### src/rtl/slot_alloc_32_pkg.sv
// Shared types and constants for the 32-entry slot allocator.
// Latency: n/a (types, constants and elaboration-time helpers only).
// Backpressure: n/a.
package slot_alloc_32_pkg;

    localparam int ALLOC_ENTRIES = 32;
    localparam int ALLOC_IDX_W   = 5;
    localparam int ALLOC_CNT_W   = 6;

    typedef logic [ALLOC_IDX_W-1:0]   alloc_idx_t;
    typedef logic [ALLOC_ENTRIES-1:0] alloc_vec_t;
    typedef logic [ALLOC_CNT_W-1:0]   alloc_cnt_t;

    // Free vector after reset or flush: reserved low slots are permanently busy.
    function automatic alloc_vec_t reset_free_mask(input int reserved);
        alloc_vec_t m;
        for (int i = 0; i < ALLOC_ENTRIES; i++) begin
            m[i] = (i >= reserved);
        end
        return m;
    endfunction

    // Matching free count for the mask above.
    function automatic alloc_cnt_t reset_free_count(input int reserved);
        return alloc_cnt_t'(ALLOC_ENTRIES - reserved);
    endfunction

endpackage

### src/rtl/priority_encoder_32.sv
// 32-input priority encoder: index of the first input equal to SIGNAL.
// Latency: purely combinational, zero cycles.
// Backpressure: none; valid=0 and idx=0 when no input matches.
//
// Ports:
//   in_vec  unpacked 32-entry input vector
//   idx     selected index (lowest first when HIGH_PRIORITY=0, highest otherwise)
//   valid   at least one input equals SIGNAL
module priority_encoder_32
    import slot_alloc_32_pkg::*;
#(
    parameter bit SIGNAL        = 1'b1,
    parameter bit HIGH_PRIORITY = 1'b0
) (
    input  logic                   in_vec [ALLOC_ENTRIES],
    output logic [ALLOC_IDX_W-1:0] idx,
    output logic                   valid
);

    // The loop runs from the lowest-priority end so the last match written wins.
    always_comb begin
        idx   = '0;
        valid = 1'b0;
        if (HIGH_PRIORITY) begin
            for (int i = 0; i < ALLOC_ENTRIES; i++) begin
                if (in_vec[i] == SIGNAL) begin
                    idx   = alloc_idx_t'(i);
                    valid = 1'b1;
                end
            end
        end else begin
            for (int i = ALLOC_ENTRIES - 1; i >= 0; i--) begin
                if (in_vec[i] == SIGNAL) begin
                    idx   = alloc_idx_t'(i);
                    valid = 1'b1;
                end
            end
        end
    end

endmodule

### src/rtl/slot_alloc_32.sv
// Slot allocator for a 32-entry out-of-order structure: grants free slots, accepts releases.
// Latency: grant is combinational from registered state; alloc/release/flush visible next cycle.
// Backpressure: alloc_ready=0 when no slot is free; requests while not ready are dropped.
//
// Ports:
//   clk, rst_n         clock, async active-low reset
//   alloc_req          dispatch wants a slot this cycle
//   alloc_ready        at least one slot free
//   alloc_idx          offered slot (0 when not ready)
//   release_valid/idx  return one slot
//   flush              restore reset occupancy (error flag kept)
//   free_count         number of free slots, 0..32
//   release_err        sticky illegal-release flag
module slot_alloc_32
    import slot_alloc_32_pkg::*;
#(
    parameter bit HIGH_PRIORITY    = 1'b0,
    parameter int RESERVED_ENTRIES = 0
) (
    input  logic                   clk,
    input  logic                   rst_n,
    input  logic                   alloc_req,
    output logic                   alloc_ready,
    output logic [ALLOC_IDX_W-1:0] alloc_idx,
    input  logic                   release_valid,
    input  logic [ALLOC_IDX_W-1:0] release_idx,
    input  logic                   flush,
    output logic [ALLOC_CNT_W-1:0] free_count,
    output logic                   release_err
);

    localparam alloc_vec_t FREE_INIT  = reset_free_mask(RESERVED_ENTRIES);
    localparam alloc_cnt_t COUNT_INIT = reset_free_count(RESERVED_ENTRIES);

    alloc_vec_t free_q, free_d;
    alloc_cnt_t count_q, count_d;
    logic       err_q, err_d;

    logic       free_unp [ALLOC_ENTRIES];
    alloc_idx_t enc_idx;
    logic       enc_vld;

    logic       alloc_fire;
    logic       rel_illegal;
    logic       rel_fire;

    always_comb begin
        for (int i = 0; i < ALLOC_ENTRIES; i++) begin
            free_unp[i] = free_q[i];
        end
    end

    priority_encoder_32 #(
        .SIGNAL        (1'b1),
        .HIGH_PRIORITY (HIGH_PRIORITY)
    ) u_enc (
        .in_vec (free_unp),
        .idx    (enc_idx),
        .valid  (enc_vld)
    );

    assign alloc_ready = enc_vld;
    assign alloc_idx   = enc_idx;
    assign free_count  = count_q;
    assign release_err = err_q;

    assign alloc_fire = alloc_req && enc_vld;

    // Reserved slots are exactly the zero bits of the reset mask, so that test
    // covers the index range check without a comparison against zero.
    // Releasing the slot being granted this cycle is caught by the free_q check,
    // since the grant has not yet cleared it.
    assign rel_illegal = release_valid && (free_q[release_idx] || !FREE_INIT[release_idx]);
    assign rel_fire    = release_valid && !rel_illegal;

    always_comb begin
        free_d  = free_q;
        count_d = count_q;
        err_d   = err_q;
        if (flush) begin
            free_d  = FREE_INIT;
            count_d = COUNT_INIT;
        end else begin
            err_d = err_q | rel_illegal;
            if (alloc_fire) begin
                free_d[enc_idx] = 1'b0;
            end
            if (rel_fire) begin
                free_d[release_idx] = 1'b1;
            end
            case ({alloc_fire, rel_fire})
                2'b10:   count_d = count_q - alloc_cnt_t'(1);
                2'b01:   count_d = count_q + alloc_cnt_t'(1);
                default: count_d = count_q;
            endcase
        end
    end

    always_ff @(posedge clk or negedge rst_n) begin
        if (!rst_n) begin
            free_q  <= FREE_INIT;
            count_q <= COUNT_INIT;
            err_q   <= 1'b0;
        end else begin
            free_q  <= free_d;
            count_q <= count_d;
            err_q   <= err_d;
        end
    end

endmodule

### config.mk
export PLATFORM = ihp-sg13g2
export DESIGN_NAME = slot_alloc_32
export DESIGN_NICKNAME = d
export VERILOG_FILES = /design/src/rtl/slot_alloc_32_pkg.sv /design/src/rtl/priority_encoder_32.sv /design/src/rtl/slot_alloc_32.sv
export SDC_FILE = /design/constraint.sdc
export NUM_CORES = 1
export LEC_CHECK = 0
export ABC_AREA = 1
export BUFFER_PORTS_ARGS = -buffer_cell sg13g2_buf_2
export CORE_MARGIN = 20
export CORE_UTILIZATION = 60
export CTS_BUF_LIST = sg13g2_buf_8
export DETAILED_ROUTE_END_ITERATION = 12
export GPL_TIMING_DRIVEN = 0
export PLACE_DENSITY_LB_ADDON = 0.2
export SYNTH_ARGS = -nofsm -noshare
export SYNTH_HDL_FRONTEND = slang
export SYNTH_SLANG_ARGS = --single-unit
### constraint.sdc
create_clock -name clk -period 2.5 [get_ports clk]
set_input_delay 0 -clock clk [delete_from_list [all_inputs] [get_ports clk]]
set_output_delay 0 -clock clk [all_outputs]
set_load 0.02 [all_outputs]
Word level (Yosys, flattened, before mapping)
Memory sizes are Yosys's and may differ from the RTL's.
Index checks and enable logic that the tools add are counted.

operators by class
  multiplexer cells = 77
  reduce and logical (&&, ||, !) cells = 9
  bitwise logic cells = 4
  $lt $le $gt $ge = 4
  equal/unequal tests = 2
  $add $sub $neg = 2

operator list
  kind                 number
  $mux 5               32
  $mux 32              4
  $mux 1               36
  $and 32x32->32       1
  $not 32->32          1
  $or 32x32->32        1
  $lt 5x6->1 const B   2
  $pmux 6 s2           1
  $demux 1 s5          2
  $ge 5x1->1 const B   2
  $add 6x1->6 const B  1
  $mux 6               1
  $sub 6x1->6 const B  1
  $bmux 1 s5           1
  $logic_and 1x1->1    5
  $reduce_bool 3->1    1
  $eq 2x1->1 const B   1
  $eq 2x2->1 const B   1
  $logic_not 1->1      2
  $logic_or 1x1->1     1
  $or 1x1->1           1

word-level totals
  memories = 1
  word-level logic and storage cells = 102
  register bits after elaboration = 39
  memory bits (read-only) = 32

memory list
  name              depth  bits a word  read ports  clocked after Yosys merged registers in  wr ports  RTL line             source
  (name not given)  32     1            1           0                                        0         slot_alloc_32.sv:73  assign rel_illegal = release_valid && (free_q[release_idx] || !FREE_INIT[release_idx]);

Depth between registers and ports, before layout
  word-level depth = 43
  gate-level depth with buffers = 34

By module
From an unflattened synthesis, not the netlist that was laid out.

second synthesis, totals
  cell total of the unflattened synthesis = 460
  area, all modules = 5577.5 um^2

modules (own cells, without submodules)
  module               cells an instance  area each (um^2)  times used  sequential area each (um^2)
  slot_alloc_32        357                4655.8            1           1910.6
  priority_encoder_32  103                921.7             1           0.0

Worst setup path after synthesis
Ideal clock, no wire load.

  kind = reg2reg
  start = register free_q[11]
  end = register count_q[5], in the netlist free_count[5]
  data arrival time = 1788 ps
  path buffers = 0
  library setup time = 130 ps
  period minus slack after synthesis = 1918 ps
  stages on the path, launching flop included = 22
  setup slack = 582 ps
  path through = dfrbpq_1 > inv_1 > nor4_1 > inv_1 > nor2_1 > inv_1 > nor2_2 > nand2_2 > nand2_1 > inv_1 > nor2_2 > xnor2_1 > and2_1 > a21oi_1 > o21ai_1 > inv_1 > a21oi_2 > nand2_1 > nand2_1 > o21ai_1 > a21o_1 > o21ai_1

on the way
  longest elaborated chain between the ends = 16
  elaborated cells on any way between the ends = 24
  those cells by class = eq/ne: 2; mux: 16; reduce/logical: 6

ends and longest elaborated chain
  what                                             RTL line                   source
  start: declaration                               slot_alloc_32.sv:35        alloc_vec_t free_q, free_d;
  start signal: assignment                         slot_alloc_32.sv:105       free_q <= free_d;
  $mux 1 (*) (12 in series)                        priority_encoder_32.sv:33  if (in_vec[i] == SIGNAL) begin
  named net alloc_ready                            slot_alloc_32.sv:23        output logic alloc_ready,
  $logic_and 1x1->1 (*)                            slot_alloc_32.sv:67        assign alloc_fire = alloc_req && enc_vld;
  $eq 2x1->1 / $eq 2x2->1 (equally long branches)  slot_alloc_32.sv:91        case ({alloc_fire, rel_fire})
  $pmux 6 s2                                       slot_alloc_32.sv:91
  $mux 6                                           slot_alloc_32.sv:80        if (flush) begin
  end signal: assignment                           slot_alloc_32.sv:106       count_q <= count_d;
  end: declaration                                 slot_alloc_32.sv:36        alloc_cnt_t count_q, count_d;

The timed path passes the listed nets; every way through them passes the cells marked *. The select of a mux whose other input is x is not followed.
A chain may end at the register's enable or synchronous reset.

Worst setup path in the final report
  start = register free_q[0]
  end = register count_q[5], in the netlist free_count[5]

on the way
  longest elaborated chain between the ends = 9
  elaborated cells on any way between the ends = 13
  those cells by class = eq/ne: 2; mux: 5; reduce/logical: 6

ends and longest elaborated chain
  what                                             RTL line             source
  $bmux 1 s5                                       slot_alloc_32.sv:73
  $mux 1 (not written as such)                     slot_alloc_32.sv:73
  $logic_or 1x1->1                                 slot_alloc_32.sv:73
  $logic_and 1x1->1                                slot_alloc_32.sv:73
  $logic_not 1->1                                  slot_alloc_32.sv:74  assign rel_fire = release_valid && !rel_illegal;
  $logic_and 1x1->1                                slot_alloc_32.sv:74
  $eq 2x1->1 / $eq 2x2->1 (equally long branches)  slot_alloc_32.sv:91
  $pmux 6 s2                                       slot_alloc_32.sv:91
  $mux 6                                           slot_alloc_32.sv:80

Parallel ways exist; a longest one is shown, timed or not. The select of a mux whose other input is x is not followed.

==> metrics.md <==
| Metric | Value |
|---|---|
| DR vias/cell | `6.58` |
| Mapped Area | `0.00472 mm²` |
| Worst Hold Class | `in -> reg` |
| Final std cells w/o fill | `432` |
| Die extent in y | `129 µm` |
| First-pass GRT wire length | `16.9 mm` |
| Slowest stage delay, CP | `190 ps` |
| GP Congestion | `0.542` |
| Worst reg2reg setup slack | `90 ps` |
| Max-fanout violation count | `0` |
| Ant diodes | `0` |
| Pre-CTS setup slack | `94.9 ps` |
| Clock transition at path regs | `30 ps` |
| Critical Path End Type | `flip-flop` |
| Slowest-stage cell, CP | `dfrbpq_1` |
| Critical Path Fanout Max | `8` |
| Clock skew | `2.97 ps` |
| Latest clock arrival within the worst-skew pair | `170 ps` |
| Vias in the first global route | `2,732` |
| Die Area | `0.0166 mm²` |
| XOR/XNOR Fraction of Synth Area | `0.00615` |
| Cell Area, Placed | `0.00503 mm²` |
| Total number of vias | `2,842` |
| Leak | `0.147 µW` |
| Synth Warn # | `1` |
| Max Freq | `0.414 GHz` |
| Least-Margin Pin Slew | `420 ps` |
| # setup viols final | `0` |
| #FFs+latches synth | `39` |
| Final std cell area, no fill | `0.00534 mm²` |
| MaxCap Viol Count | `0` |
| CP Depth | `21` |
| GRT Util Overall | `0.0929` |
| Layout area overhead | `13.3%` |
| Post-synthesis compound-gate area fraction | `0.216` |
| Simple-gate share of the synthesized area | `0.290` |
| CTS Buf Count | `9` |
| Worst hold slack | `45.7 ps` |
| Delay-heaviest family, CP | `simple AND/OR/NAND/NOR gates` |
| Max_slew headroom | `0.832` |
| # Taps | `0` |
| Crit Path Category | `reg -> reg` |
| Outcome | `finished, final reports clean` |
| Required @ worst endpoint | `2540 ps` |
| Final number of max-transition violations | `0` |
| Initial antenna violation count | `0` |
| CTS H-tree lvls | `3` |
| Layout Nets | `443` |
| CTS Buffer Depth | `2` |
| Grt total ovfl | `0` |
| Register area share after synthesis | `0.405` |
| Register Area | `0.00191 mm²` |
| Port-buffer cells | `22` |
| Syn Inst Count | `376` |
| Drt pass-1 iters | `4` |
| Largest area contributor in the netlist | `dfrbpq_1` |
| Peak supply drop | `3.30 mV` |
| Final Hold Viols | `0` |
| Portion of netlist area occupied by mux cells | `0` |
| Syn Nets | `386` |
| Clock sinks | `39` |
| ANT nets after route | `0` |
| Crit path cell chain | `buf_4 -> buf_2 -> nand2_1 -> nor2_1 -> nand2_2 -> nor2_2 -> nand2_2 -> nand2_1 -> inv_1 -> nor2_2 -> xnor2_1 -> and2_1 -> a21oi_1 -> o21ai_1 -> inv_1 -> a21oi_2 -> nand2_1 -> nand2_1 -> o21ai_1 -> a21o_1 -> o21ai_1` |
| RSZ-0062 raised after global routing | `yes` |
| Post-route minimum period | `2410 ps` |
| Yosys cell types | `26` |
| Wire per inst | `24.7 µm` |
| Crit path buf inv count | `4` |
| Core ar. | `0.00734 mm²` |
| CP startpoint kind | `flip-flop` |
| Chip Width | `129 µm` |
| Worst-case reg-to-reg path depth | `21` |
| Reg2reg end | `free_count[5]$_DFFE_PN1P_` |
| Cell Pwr Density | `309 mW/mm²` |
| Fraction of layout instances using a drive strength above 1 | `0.127` |
| Multi-input logic area | `0.00242 mm²` |
| Period utilization | `0.965` |
| Rows | `22` |
| Placed Cells | `414` |
| Starting DRC count in detailed routing | `217` |
| Most used cell, CP | `nand2_1` |
| Crit. Startpoint | `free_q[0]$_DFF_PN1_` |
| Average instance area after synthesis | `12.5 µm²` |
| Main combinational cell family by area after synthesis | `simple AND/OR/NAND/NOR gates` |
| Crit path capture | `free_count[5]$_DFFE_PN1P_` |
| # fillers | `370` |
| Largest net degree at the start of global routing | `9` |
| CTS tree | `done` |
| WL final | `10.7 mm` |
| Clk Tree Root Cell | `buf_8` |
| Dpl hpwl | `8.21 mm` |
| Count leader, synth | `nand2_1` |
| Dominant cells by area after synthesis | `dfrbpq_1 (41%), nand2_1 (11%), a21oi_1 (9.4%), o21ai_1 (7.9%), inv_1 (6.7%)` |
| Initial core utilization | `0.642` |
| Top cell type's share of synthesized area | `0.405` |
| CP Data Arrival Time | `2450 ps` |
| Worst setup margin | `86.4 ps` |
| Crit Reg-Reg Startpoint | `free_q[0]$_DFF_PN1_` |
| Ports | `23` |
| Post-synth top cells | `nand2_1 (71), inv_1 (58), a21oi_1 (49)` |
| Main synth FF type | `dfrbpq_1` |
| Drt drc | `0` |
[power breakdown]
part           switching (µW)  total, µW  internal [µW]
registers                26.1        931            905
logic                     188        294            106
clock network             161        426            265
[layer usage]
layer	wire length, µm	track usage	up-vias	share of wire
Metal1	-	-	1415	-
Metal2	5000	0.244	1256	0.47
Metal3	4680	0.137	169	0.44
Metal4	978	0.00404	2	0.092
Metal5	6	0	-	0.00056
[cells by family after synthesis]
kind of cell	Yosys count
compound gates	108
xor+xnor	2
buf+inv	67
flops	39
simple gates	160
[final cells by class]
cell class                      count  share of cell area
Clock inverter                      1             0.00102
Timing Repair Buffer               46              0.0747
Clock buffer                        9              0.0397
Buffer                              5             0.00815
Multi-Input combinational cell    270               0.454
Sequential cell                    39               0.358
Inverter                           62              0.0652
[sequential cells by signal, indices dropped and copies added, names as in the netlist]
name / flops
release_err: 1
free_count: 6
free_q: 32
[cell usage in the layout, fill, tap and decap left out, drive strengths merged, types with 7 or more instances in the layout]
cell / Yosys / layout
buf: 5 / 59
inv: 62 / 63
nor3: 7 / 7
a21oi: 50 / 50
dfrbpq: 39 / 39
nor4: 7 / 7
a22oi: 16 / 16
nand2: 77 / 77
nand4: 8 / 8
nand3: 30 / 30
o21ai: 41 / 41
nor2: 20 / 20
[worst min-delay path, delay by kind of cell]
| kind | cells | cell delay [ps] |
|---|---|---|
| buf+inv | 1 | 60 |
| simple gates | 2 | 110 |
[through the flow]
step | TNS (ps) | utilization | total power (µW)
5_1_grt | -479 | 0.728 | 1710
2_1_floorplan | 0 | - | 1110
3_5_place_dp | 0 | 0.685 | 1210
3_3_place_gp | 0 | 0.669 | 1190
4_1_cts | 0 | 0.717 | 1640
6_report | 0 | 0.728 | 1650
[worst min-delay path by stage]
stage | start | to | slack (ps) | cells after the start
after global routing | release_valid | release_err$_DFFE_PN0N_ | 60 | 3
after global placement | flush | free_q[6]$_DFF_PN1_ | 160 | 2
after floorplan | flush | free_q[6]$_DFF_PN1_ | 60 | 1
final | release_valid | release_err$_DFFE_PN0N_ | 50 | 3
after detailed placement | flush | free_q[6]$_DFF_PN1_ | 160 | 2
after CTS | release_valid | release_err$_DFFE_PN0N_ | 40 | 3
[repair_timing]
item                                   CTS  global route
endpoints found under the hold margin    1             0
resized for setup                        0             5
setup endpoints to repair                0            20
setup buffers                            0             7
hold buffers                             1             0
No activity file was read; power rests on OpenSTA's default activity.
